===== config.mk =====
export PLATFORM = ihp-sg13g2
export DESIGN_NAME = dual_issue_queue
export DESIGN_NICKNAME = d
export VERILOG_FILES = /design/src/rtl/dual_issue_queue.sv
export SDC_FILE = /design/constraint.sdc
export NUM_CORES = 1
export LEC_CHECK = 0
export ABC_AREA = 1
export BUFFER_PORTS_ARGS = -buffer_cell sg13g2_buf_2
export CORE_ASPECT_RATIO = 0.75
export CORE_MARGIN = 24
export CORE_UTILIZATION = 40
export CTS_CLUSTER_SIZE = 6
export DETAILED_ROUTE_END_ITERATION = 16
export PLACE_DENSITY_LB_ADDON = 0.2
export SLEW_MARGIN = 20
export SYNTH_ARGS = -nofsm -noshare
export SYNTH_HDL_FRONTEND = slang
export SYNTH_SLANG_ARGS = --single-unit

===== constraint.sdc =====
create_clock -name clk -period 4.53 [get_ports clk]
set_input_delay 0.453 -clock clk [delete_from_list [all_inputs] [get_ports clk]]
set_output_delay 0.453 -clock clk [all_outputs]
set_load 0.01 [all_outputs]

===== src/rtl/dual_issue_queue.sv =====
// dual_issue_queue
// Program-ordered instruction buffer between fetch and the dual-issue control
// unit. Fetch writes up to two instructions per cycle. Each time the lane
// registers load, the queue head goes to lane A. The next-oldest entry is
// paired onto lane B only when the two instructions can safely issue together.
// Lane outputs are registered. There is no bypass from fetch to the lanes.
module dual_issue_queue #(
   parameter int DEPTH = 8
) (
   input  logic        clk,
   input  logic        rst_n,
   input  logic        in_valid0,
   input  logic        in_valid1,
   input  logic [31:0] in_instr0,
   input  logic [31:0] in_instr1,
   output logic        in_ready,
   input  logic        flush,
   input  logic        mode,
   input  logic        out_ready,
   output logic        out_valid_a,
   output logic        out_valid_b,
   output logic [31:0] out_instr_a,
   output logic [31:0] out_instr_b,
   output logic [6:0]  opcodeA,
   output logic [2:0]  funct3A,
   output logic [6:0]  funct7A,
   output logic [6:0]  opcodeB,
   output logic [2:0]  funct3B,
   output logic [6:0]  funct7B
);

   localparam int PW = $clog2(DEPTH);

   localparam logic [6:0] OP_RTYPE  = 7'b0110011;
   localparam logic [6:0] OP_ITYPE  = 7'b0010011;
   localparam logic [6:0] OP_LOAD   = 7'b0000011;
   localparam logic [6:0] OP_STORE  = 7'b0100011;
   localparam logic [6:0] OP_BRANCH = 7'b1100011;
   localparam logic [6:0] OP_JAL    = 7'b1101111;
   localparam logic [6:0] OP_JALR   = 7'b1100111;
   localparam logic [6:0] OP_LUI    = 7'b0110111;
   localparam logic [6:0] OP_AUIPC  = 7'b0010111;

   // A control transfer must issue alone, so that lane B never holds a wrong-path instruction.
   function automatic logic is_ctrl(input logic [6:0] op);
      return (op == OP_BRANCH) || (op == OP_JAL) || (op == OP_JALR);
   endfunction

   // There is only one memory port, so two memory operations cannot pair.
   function automatic logic is_mem(input logic [6:0] op);
      return (op == OP_LOAD) || (op == OP_STORE);
   endfunction

   // These formats write a destination register.
   function automatic logic writes_rd(input logic [6:0] op);
      return (op == OP_RTYPE) || (op == OP_ITYPE) || (op == OP_LOAD) ||
             (op == OP_JALR)  || (op == OP_JAL)   || (op == OP_LUI)  ||
             (op == OP_AUIPC);
   endfunction

   logic [31:0]   mem [DEPTH];
   logic [PW-1:0] rd_ptr;
   logic [PW-1:0] wr_ptr;
   logic [PW:0]   count;

   logic          push0;
   logic          push1;
   logic [PW:0]   n_push;
   logic [PW:0]   n_pop;
   logic [31:0]   h0;
   logic [31:0]   h1;
   logic          load;
   logic          issue_a;
   logic          issue_b;
   logic          raw;
   logic [4:0]    h0_rd;

   // in_ready depends only on the registered count, so fetch sees no combinational loop.
   assign in_ready = (count <= (PW+1)'(DEPTH - 2));

   assign push0  = in_ready & in_valid0;
   assign push1  = push0 & in_valid1;
   assign n_push = (PW+1)'(push0) + (PW+1)'(push1);

   assign h0 = mem[rd_ptr];
   assign h1 = mem[rd_ptr + PW'(1)];

   assign load = !out_valid_a | out_ready;

   // The rs fields of H1 are compared whatever its format. A false hazard only costs a lost pairing.
   assign h0_rd = h0[11:7];
   assign raw   = writes_rd(h0[6:0]) && (h0_rd != 5'd0) &&
                  ((h0_rd == h1[19:15]) || (h0_rd == h1[24:20]));

   assign issue_a = (count != '0);
   assign issue_b = (count >= (PW+1)'(2)) && !mode && !is_ctrl(h0[6:0]) &&
                    !(is_mem(h0[6:0]) && is_mem(h1[6:0])) && !raw;

   assign n_pop = load ? ((PW+1)'(issue_a) + (PW+1)'(issue_b)) : '0;

   // ---- queue storage: data only, no reset ----
   // Write the incoming instructions at the tail. A flush discards same-cycle pushes.
   always_ff @(posedge clk) begin
      if (push0 && !flush) mem[wr_ptr] <= in_instr0;
      if (push1 && !flush) mem[wr_ptr + PW'(1)] <= in_instr1;
   end

   // Pointers, occupancy and lane valids. Flush overrides push, pop and load.
   always_ff @(posedge clk or negedge rst_n) begin
      if (!rst_n) begin
         rd_ptr      <= '0;
         wr_ptr      <= '0;
         count       <= '0;
         out_valid_a <= 1'b0;
         out_valid_b <= 1'b0;
      end else if (flush) begin
         rd_ptr      <= '0;
         wr_ptr      <= '0;
         count       <= '0;
         out_valid_a <= 1'b0;
         out_valid_b <= 1'b0;
      end else begin
         wr_ptr <= wr_ptr + n_push[PW-1:0];
         rd_ptr <= rd_ptr + n_pop[PW-1:0];
         count  <= count + n_push - n_pop;
         if (load) begin
            out_valid_a <= issue_a;
            out_valid_b <= issue_b;
         end
      end
   end

   // ---- lane output registers ----
   // Lane instruction registers load only when their lane becomes valid. Otherwise they hold.
   always_ff @(posedge clk or negedge rst_n) begin
      if (!rst_n) begin
         out_instr_a <= '0;
         out_instr_b <= '0;
      end else if (load && !flush) begin
         if (issue_a) out_instr_a <= h0;
         if (issue_b) out_instr_b <= h1;
      end
   end

   assign opcodeA = out_instr_a[6:0];
   assign funct3A = out_instr_a[14:12];
   assign funct7A = out_instr_a[31:25];
   assign opcodeB = out_instr_b[6:0];
   assign funct3B = out_instr_b[14:12];
   assign funct7B = out_instr_b[31:25];

endmodule


==> metrics, run 1 <==
status=complete, no violations; Startpoint Class=flop; DRC=0; top post-synthesis cells by area=dfrbpq_1 47%, a22oi_1 12%, o21ai_1 9.3%; Tap Count=0; hold_buf cts=0; routed wire length=104500 microns; Yosys warning count=1; Critical Path Sink Type=flop; cts bufs inserted=65; Max-Cap Viols=0; Slew Viols, Final=0; Setup WS pre-CTS=1.010 ns; setup bufs post-CTS=0; Critical Path Fanout Max=8; pwr/cell area=341.8 nW/um^2; worst skew pair latency=0.29 ns; Layout Nets=2897; share of the yosys chip area belonging to registers=0.4717; Most common cell on crit path=buf_1; crit path kind=flop to flop; FF-to-FF Start=rd_ptr[1]; die area=117000 sq um; synth-to-layout area growth=15.06%; Post-Syn Area=34500 sq um; setup ws final=0.9342 ns; Clock Skew=0.009280 ns; Sink Count=332; gr usage total=0.1136; Final Cycle Share=0.7938; largest net degree at the start of global routing=9; power share of the combinational group=0.305; Layout fillers=5141; first-pass GRT wire length=149600 microns; Clock Pin Slew Worst Setup and Hold Paths=0.02 ns; final hold violation count=0; critical path startpoint=rd_ptr[1]; Synth Register Bits=332; core area=84540 sq um; total power=0.01357 W; Post-DP HPWL=79180 microns; Worst EP required=4.70 ns; PostCTS Resize Cnt=0; Int Pwr=0.009268 W; crit path time final=3.596 ns; sw frac=0.3166; Routability Congestion=0.5273; Worst slew margin=0.6452; Avg WL per Cell=37.00 microns; antenna viol nets, final=0; cell family with most CP delay=buffers and inverters; Starting DRT DRC Count=1376; worst path cell trace=buf_1, nor2_2, buf_1, buf_1, buf_1, buf_1, a22oi_1, nand3_1, nand2_1, a21oi_1, nor3_1, nor3_2, nand3_1, nor2_1, buf_1, buf_1, mux2_1; hold path start=out_instr_a[21]; H-tree levels=3; clock share of power=0.228; share of post-route cells with drive strength above 1=0.1037; DR pass1 iterations=5; prevailing post-synth register cell=dfrbpq_1; DIE HEIGHT=302.3 microns; diode count=0; Final Setup Violations=0; clk buf depth=3; synth unique cells=36; Peak VDD IR=8203 uV; Buf+Inv Stages, Crit Path=7; max-fanout violation count=0; Max Clk Rate=0.2781 GHz; final hold slack=0.2956 ns; clk root buf=buf_16; cell with the most instances after synthesis=a22oi_1; NetSw=0.004295 W; Initial Util=0.4080; I/O pin count=172; syn_area_per_cell=14.52 sq um; Overflow after GRT=0; placed cells=2759; Vias=18871; Yosys top cell area share=0.4717; top cells by count, synth=382 x a22oi_1, 352 x o21ai_1, 332 x dfrbpq_1; Leakage=3003 nW; Buffers on Ports=171; Fin Setup TNS=0 ns; TritonCTS clock tree=done; worst slew pin tran=0.8895 ns; area leader, netlist=dfrbpq_1; post-route insts no fill=2825; Syn Inst Count=2376; Crit path arrival time=3.76 ns; HP Class=flop to flop; CP max stage cell=buf_1; Die W=387.1 microns; vias per cell=6.680; initial antenna violation count=0; share of power burned in registers=0.467; row count=66; vias in the first global route=18752; Critical Path Max Stage Delay=0.33 ns; RSZ-0062 raised after global routing=false
## final timing paths
| path | end | slack, ns | cells past startpoint |
|---|---|---|---|
| min reg2reg | out_instr_a[21] | 0.30 | 2 |
| min in group asynchronous | out_instr_a[26] | 0.40 | 1 |
| max | out_instr_b[29] | 0.93 | 17 |
| min | out_instr_a[21] | 0.30 | 2 |
| max reg2reg | out_instr_b[29] | 0.93 | 17 |
| max in group asynchronous | out_instr_b[7] | 3.12 | 4 |
## layer usage
| layer | up-vias | routed length [microns] | GRT usage |
|---|---|---|---|
| Metal5 | - | 482 | 0.0007852 |
| Metal4 | 41 | 6122 | 0.004255 |
| Metal3 | 906 | 52520 | 0.2094 |
| Metal2 | 8904 | 45400 | 0.2427 |
| Metal1 | 9020 | - | - |
## through the flow
step | utilization | area (sq um)
3_3_place_gp | 0.4345 | 36730
5_1_grt | 0.4695 | 39690
6_report | 0.4695 | 39690
3_5_place_dp | 0.4345 | 36730
4_1_cts | 0.4695 | 39690
2_1_floorplan | - | 36350
## placed cells by master, fill, tap and decap left out, types with 103 or more instances in the layout
master	count
o21ai_1	352
nand3_1	103
buf_2	173
inv_1	317
nor2_1	157
tiehi	256
a22oi_1	382
buf_1	238
nand2_1	216
dfrbpq_1	332
## power groups by stage
stage / clock (W) / sequential (W) / combinational, W
2_1_floorplan: 0 / 0.00614 / 0.00295
3_3_place_gp: 0 / 0.00633 / 0.00403
3_5_place_dp: 0 / 0.00635 / 0.00406
4_1_cts: 0.00309 / 0.00633 / 0.00408
5_1_grt: 0.00321 / 0.00645 / 0.00455
6_report: 0.00310 / 0.00633 / 0.00413
## worst register-to-register path: cells and delay by family, from the launching register on
family,cells,stage delay [ns]
multiplexers,1,0.19
buffers and inverters,7,1.67
AND/OR/NAND/NOR,7,1.18
AO/OA/AOI/OAI,2,0.22
flip-flops,1,0.25
## state kept, by name, indices dropped and copies added, names as in the netlist
| register | cells |
|---|---|
| mem | 256 |
| count | 4 |
| out_instr_b | 32 |
| wr_ptr | 3 |
| out_valid_b | 1 |
| rd_ptr | 3 |
| out_valid_a | 1 |
| out_instr_a | 32 |
## cell families after synthesis
group,Yosys count,share of synthesized area
XOR/XNOR,8,0.003368
buffers and inverters,606,0.1379
AO/OA/AOI/OAI,826,0.2409
other,1,0.0002105
multiplexers,8,0.004209
flip-flops,332,0.4717
AND/OR/NAND/NOR,595,0.1418
## area by class of cell
class                           instances  area, sq um  area share
Clock inverter                          1        10.89   0.0002743
Sequential cell                       332        16260      0.4098
Timing Repair Buffer                  411         3297     0.08306
Inverter                              323         1842     0.04640
Clock buffer                           65         2948     0.07428
Tie cell                              256         1858     0.04681
Multi-Input combinational cell       1437        13470      0.3394
Note: power is estimated with default switching activity, not from simulation.
==> inputs of run 2 (changes only) <==
--- a/config.mk
+++ b/config.mk
@@ -5,7 +5,7 @@
 export SDC_FILE = /design/constraint.sdc
 export NUM_CORES = 1
 export LEC_CHECK = 0
-export ABC_AREA = 1
+export ABC_AREA = 0
 export BUFFER_PORTS_ARGS = -buffer_cell sg13g2_buf_2
 export CORE_ASPECT_RATIO = 0.75
 export CORE_MARGIN = 24
==> constraint.sdc (replaced) <==
create_clock -name clk -period 3.56 [get_ports clk]
set_input_delay 0.356 -clock clk [delete_from_list [all_inputs] [get_ports clk]]
set_output_delay 0.356 -clock clk [all_outputs]
set_load 0.01 [all_outputs]
==> metrics, run 2 <==
Starting DRT DRC Count=965 (was 1376); Fin Setup TNS=0 ns (unchanged); HP Class=input pin to flop (was flop to flop); die area=116000 sq um (was 117000 sq um); Storage cell area=16260 sq um (unchanged); Slew Viols, Final=0 (unchanged); H-tree levels=3 (unchanged); status=complete, no violations (unchanged); share of the yosys chip area belonging to registers=0.4766 (was 0.4717); pwr/cell area=420.4 nW/um^2 (was 341.8 nW/um^2); Routability Congestion=0.5119 (was 0.5273); worst slew pin tran=0.6544 ns (was 0.8895 ns); final hold violation count=0 (unchanged); vias in the first global route=16340 (was 18752); Clock Skew=0.01028 ns (was 0.009280 ns); PostCTS Resize Cnt=0 (unchanged); antenna viol nets, final=0 (unchanged); compound-cell area share of the yosys netlist=0.1156 (was 0.2409); Critical Path Sink Type=flop (unchanged); Largest regs=mem (256), out_instr_a (32), out_instr_b (32) (unchanged); Post-Syn Area=34130 sq um (was 34500 sq um); TritonCTS clock tree=done (unchanged); crit path kind=flop to flop (unchanged); Critical Path Fanout Max=8 (unchanged); cell with the most instances after synthesis=nand2_1 (was a22oi_1); clk root buf=buf_16 (unchanged); Multi-input gate area=15380 sq um (was 13470 sq um); synth unique cells=35 (was 36); Synth Register Bits=332 (unchanged); DIE HEIGHT=301.0 microns (was 302.3 microns); diode count=0 (unchanged); main combinational cell family by area after synthesis=multiplexers (was compound AO/OA/AOI/OAI gates); Worst slew margin=0.7390 (was 0.6452); crit path time final=3.145 ns (was 3.596 ns); XOR/XNOR share of the synthesized area=0.01021 (was 0.003368); top cells by count, synth=540 x nand2_1, 332 x dfrbpq_1, 274 x a22oi_1 (was 382 x a22oi_1, 352 x o21ai_1, 332 x dfrbpq_1); Setup WS pre-CTS=0.5125 ns (was 1.010 ns); setup bufs post-CTS=0 (unchanged); cts bufs inserted=65 (unchanged); Max-Cap Viols=0 (unchanged); first-pass GRT wire length=134900 microns (was 149600 microns); Initial Util=0.4060 (was 0.4080); Buffers on Ports=171 (unchanged); routed wire length=94660 microns (was 104500 microns); RSZ-0062 raised after global routing=false (unchanged); Startpoint Class=flop (unchanged); Die W=385.3 microns (was 387.1 microns); prevailing post-synth register cell=dfrbpq_1 (unchanged); commonest non-fill, non-tap cell in the layout=nand2_1 (was a22oi_1); Tap Count=0 (unchanged); top post-synthesis cells by area=dfrbpq_1 48%, nand2_1 11%, a22oi_1 8.7% (was dfrbpq_1 47%, a22oi_1 12%, o21ai_1 9.3%); final hold slack=0.2502 ns (was 0.2956 ns); row count=66 (unchanged); Leakage=2997 nW (was 3003 nW); Avg WL per Cell=39.33 microns (was 37.00 microns); Syn Inst Count=1969 (was 2376); vias per cell=6.572 (was 6.680); worst skew pair latency=0.29 ns (about the same); Post-DP HPWL=72380 microns (was 79180 microns); core area=84060 sq um (was 84540 sq um); setup ws final=0.4155 ns (was 0.9342 ns); Layout Nets=2479 (was 2897); commonest cells after routing, fill and taps aside=540 x nand2_1, 332 x dfrbpq_1, 274 x a22oi_1 (was 382 x a22oi_1, 352 x o21ai_1, 332 x dfrbpq_1); max reg flops=256 (unchanged); Layout fillers=4863 (was 5141); DR pass1 iterations=5 (unchanged); largest net degree at the start of global routing=9 (unchanged); Yosys top cell area share=0.4766 (was 0.4717); hold_buf cts=0 (unchanged); synth-to-layout area growth=16.51% (was 15.06%); Top reg by flops=mem (unchanged); Final Cycle Share=0.8833 (was 0.7938); Worst EP required=3.73 ns (was 4.70 ns); post-synthesis simple-gate area fraction=0.1606 (was 0.1418); Overflow after GRT=0 (unchanged); Vias=15818 (was 18871); DRC=0 (unchanged); Clock Pin Slew Worst Setup and Hold Paths=0.02 ns (about the same); I/O pin count=172 (unchanged); initial antenna violation count=0 (unchanged); syn_area_per_cell=17.34 sq um (was 14.52 sq um); post-synthesis mux area share=0.1640 (was 0.004209); Max Clk Rate=0.3180 GHz (was 0.2781 GHz); Final Setup Violations=0 (unchanged); area leader, netlist=dfrbpq_1 (unchanged); Crit path arrival time=3.31 ns (was 3.76 ns); Yosys warning count=1 (unchanged); gr usage total=0.1041 (was 0.1136); share of post-route cells with drive strength above 1=0.1068 (was 0.1037); max-fanout violation count=0 (unchanged); Sink Count=332 (unchanged); clk buf depth=3 (unchanged); Peak VDD IR=15190 uV (was 8203 uV)
## run 2: final cells by class
type,instances,share of cell area
sequential,332,0.4090
multi-input combinational,1341,0.3867
timing repair buffer,395,0.08084
clock buffer,65,0.07414
tie,256,0.04672
inverter,17,0.002372
clock inverter,1,0.0002737
## run 2: critical path, cell delays in order, from the launching register on
cell	delay, ns
dfrbpq_1	0.30
buf_1	0.30
buf_1	0.27
mux2_1	0.17
nor3_1	0.04
a221oi_1	0.36
xor2_1	0.25
nor4_2	0.08
a22oi_1	0.18
a221oi_1	0.15
nor2_1	0.44
buf_2	0.29
mux2_1	0.19
## run 2: logic make-up after synthesis
group | count (synthesis)
XOR/XNOR | 24
AND/OR/NAND/NOR | 713
other | 1
buffers and inverters | 295
multiplexers | 228
flip-flops | 332
AO/OA/AOI/OAI | 376
## run 2: per-stage QoR
| step | power [W] | area, sq um | std cells | util |
|---|---|---|---|---|
| 6_report | 0.01672 | 39770 | 2407 | 0.4731 |
| 5_1_grt | 0.01741 | 39770 | 2407 | 0.4731 |
| 4_1_cts | 0.01669 | 39770 | 2407 | 0.4731 |
| 3_5_place_dp | 0.01276 | 36810 | 2341 | 0.4379 |
| 3_3_place_gp | 0.01267 | 36810 | 2341 | 0.4379 |
| 2_1_floorplan | 0.01115 | 35990 | 2224 | - |
## run 2: layer usage
| metal | wire, microns | up-vias | global-route usage |
|---|---|---|---|
| Metal5 | 17 | - | 0.00005854 |
| Metal4 | 3730 | 4 | 0.003007 |
| Metal3 | 45480 | 456 | 0.1841 |
| Metal2 | 45430 | 7538 | 0.2341 |
| Metal1 | - | 7820 | - |
## run 2: report_power, final
| group | switching, W | internal [W] |
|---|---|---|
| Combinational | 0.00257 | 0.00251 |
| Sequential | 0.000723 | 0.00697 |
| Clock | 0.00129 | 0.00265 |
## run 2: path summary, 6_finish.rpt
| kind | start | endpoint | slack (ns) | depth (start not counted) |
|---|---|---|---|---|
| worst max-delay path | rd_ptr[1] | out_instr_b[13] | 0.42 | 12 |
| worst max register to register | rd_ptr[1] | out_instr_b[13] | 0.42 | 12 |
| min in group asynchronous | rst_n | out_instr_a[26] | 0.33 | 1 |
| max in group asynchronous | rst_n | out_instr_b[11] | 2.40 | 4 |
| worst min register to register | mem[3][31] | mem[3][31] | 0.28 | 2 |
| worst min-delay path | flush | wr_ptr[1] | 0.25 | 2 |
==> inputs of run 3 (changes only) <==
==> constraint.sdc (replaced) <==
create_clock -name clk -period 3.4 [get_ports clk]
set_input_delay 0.34 -clock clk [delete_from_list [all_inputs] [get_ports clk]]
set_output_delay 0.34 -clock clk [all_outputs]
set_load 0.01 [all_outputs]
==> metrics, run 3 (synthesized netlist as in run 2, its figures left out) <==
status=complete, no violations (unchanged); gr usage total=0.1037 (was 0.1041); Sink Count=332 (unchanged); Top reg by flops=mem (unchanged); Initial Util=0.4060 (unchanged); row count=66 (unchanged); initial antenna violation count=0 (unchanged); post-route insts no fill=2405 (was 2407); Clock Pin Slew Worst Setup and Hold Paths=0.02 ns (about the same); Critical Path Sink Type=flop (unchanged); Avg WL per Cell=39.35 microns (was 39.33 microns); die area=116000 sq um (unchanged); max-fanout violation count=0 (unchanged); Vias=15918 (was 15818); Critical Path Fanout Max=8 (unchanged); Overflow after GRT=0 (unchanged); Post-DP HPWL=72790 microns (was 72380 microns); DR pass1 iterations=5 (unchanged); DRC=0 (unchanged); Final Setup Violations=0 (unchanged); share of post-route cells with drive strength above 1=0.1073 (was 0.1068); Max-Cap Viols=0 (unchanged); hold_buf cts=0 (unchanged); antenna viol nets, final=0 (unchanged); first-pass GRT wire length=134100 microns (was 134900 microns); PostCTS Resize Cnt=0 (unchanged); TritonCTS clock tree=done (unchanged); Crit path arrival time=3.20 ns (was 3.31 ns); Slew Viols, Final=0 (unchanged); Starting DRT DRC Count=897 (was 965); routed wire length=94630 microns (was 94660 microns); cts bufs inserted=65 (unchanged); Final Cycle Share=0.8958 (was 0.8833); commonest cells after routing, fill and taps aside=540 x nand2_1, 332 x dfrbpq_1, 274 x a22oi_1 (unchanged); commonest non-fill, non-tap cell in the layout=nand2_1 (unchanged); largest net degree at the start of global routing=9 (unchanged); Largest regs=mem (256), out_instr_a (32), out_instr_b (32) (unchanged); Worst slew margin=0.6519 (was 0.7390); CP max stage cell=a221oi_1 (was nor2_1); Startpoint Class=flop (unchanged); vias per cell=6.619 (was 6.572); HP Class=input pin to flop (unchanged); Worst EP required=3.55 ns (was 3.73 ns); I/O pin count=172 (unchanged); max reg flops=256 (unchanged); final hold slack=0.2524 ns (was 0.2502 ns); worst path cell trace=buf_4, buf_1, buf_2, mux2_1, mux4_1, xnor2_1, a21oi_1, nor4_2, a22oi_1, a221oi_1, xnor2_1, mux2_2, nand3_1, a221oi_1 (was buf_1, buf_1, mux2_1, nor3_1, a221oi_1, xor2_1, nor4_2, a22oi_1, a221oi_1, nor2_1, buf_2, mux2_1); Leakage=2997 nW (about the same); design area=39750 sq um (was 39770 sq um); setup bufs post-CTS=0 (unchanged); DRT Metal2 WL=46670 microns (was 45430 microns); dpl cell area=36790 sq um (was 36810 sq um); Buffers on Ports=171 (unchanged); vias in the first global route=16188 (was 16340); Max Clk Rate=0.3283 GHz (was 0.3180 GHz); worst skew pair latency=0.29 ns (about the same); DIE HEIGHT=301.0 microns (unchanged); core area=84060 sq um (unchanged); H-tree levels=3 (unchanged); RSZ-0062 raised after global routing=false (unchanged); Clock Skew=0.01087 ns (was 0.01028 ns); Fin Setup TNS=0 ns (unchanged); Routability Congestion=0.4939 (was 0.5119); WL Metal3=44040 microns (was 45480 microns); Peak VDD IR=44760 uV (was 15190 uV); placed cells=2339 (was 2341); clk root buf=buf_16 (unchanged); crit path kind=flop to flop (unchanged); synth-to-layout area growth=16.46% (was 16.51%); Metal4 wire len=3844 microns (was 3730 microns); diode count=0 (unchanged); Die W=385.3 microns (unchanged); Layout Nets=2477 (was 2479); worst slew pin tran=0.8729 ns (was 0.6544 ns); pwr/cell area=439.9 nW/um^2 (was 420.4 nW/um^2); clk buf depth=3 (unchanged); Critical Path Max Stage Delay=0.34 ns (was 0.44 ns); Tap Count=0 (unchanged); total power=0.01749 W (was 0.01672 W); crit path time final=3.046 ns (was 3.145 ns); final hold violation count=0 (unchanged)
run 3: changes by cell type in the layout (fill, tap and decap cells not counted):
cell | previous run | this run
buf_8 | 1 | 0
buf_4 | 0 | 2
buf_1 | 211 | 208
run 3: critical path: cells and delay by family, from the launching register on:
| family | cells | cell delay [ns] |
|---|---|---|
| simple gates | 2 | 0.30 |
| compound gates | 4 | 0.76 |
| flops | 1 | 0.30 |
| xor+xnor | 2 | 0.33 |
| buf+inv | 3 | 0.55 |
| mux | 3 | 0.65 |
run 3: per-stage QoR:
step	util	setup WS, ns
after floorplan	-	1.237
after global placement	0.4377	0.5117
after global routing	0.4729	0.1393
final	0.4729	0.3541
after detailed placement	0.4377	0.4226
after CTS	0.4729	0.4163
run 3: power by group:
part           internal (W)  switching (W)  total, W
clock network       0.00278        0.00134   0.00412
logic               0.00262        0.00267   0.00529
registers           0.00730       0.000775   0.00808
run 3: final cells by class:
| cell class | instances | area [sq um] |
|---|---|---|
| Inverter | 17 | 94.35 |
| Clock inverter | 1 | 10.89 |
| Timing Repair Buffer | 393 | 3199 |
| Tie cell | 256 | 1858 |
| Fill cell | 4887 | 44310 |
| Sequential cell | 332 | 16260 |
| Clock buffer | 65 | 2948 |
| Multi-Input combinational cell | 1341 | 15380 |
run 3: path summary, 6_finish.rpt:
path                                  from              to  slack, ns  depth (start not counted)
worst max-delay path             rd_ptr[1]        count[3]       0.35                         14
worst min-delay path                 flush       wr_ptr[0]       0.25                          2
worst max register to register   rd_ptr[1]        count[3]       0.35                         14
worst min register to register  mem[3][14]      mem[3][14]       0.28                          2
max in group asynchronous            rst_n  out_instr_b[7]       2.30                          4
min in group asynchronous            rst_n     out_valid_a       0.32                          1
run 3: metal layers:
layer   GRT usage  share of wire  up-vias
Metal1          -              -     7805
Metal5          0        0.00078        -
Metal4   0.002347          0.041       24
Metal3     0.1743           0.47      500
Metal2     0.2453           0.49     7589
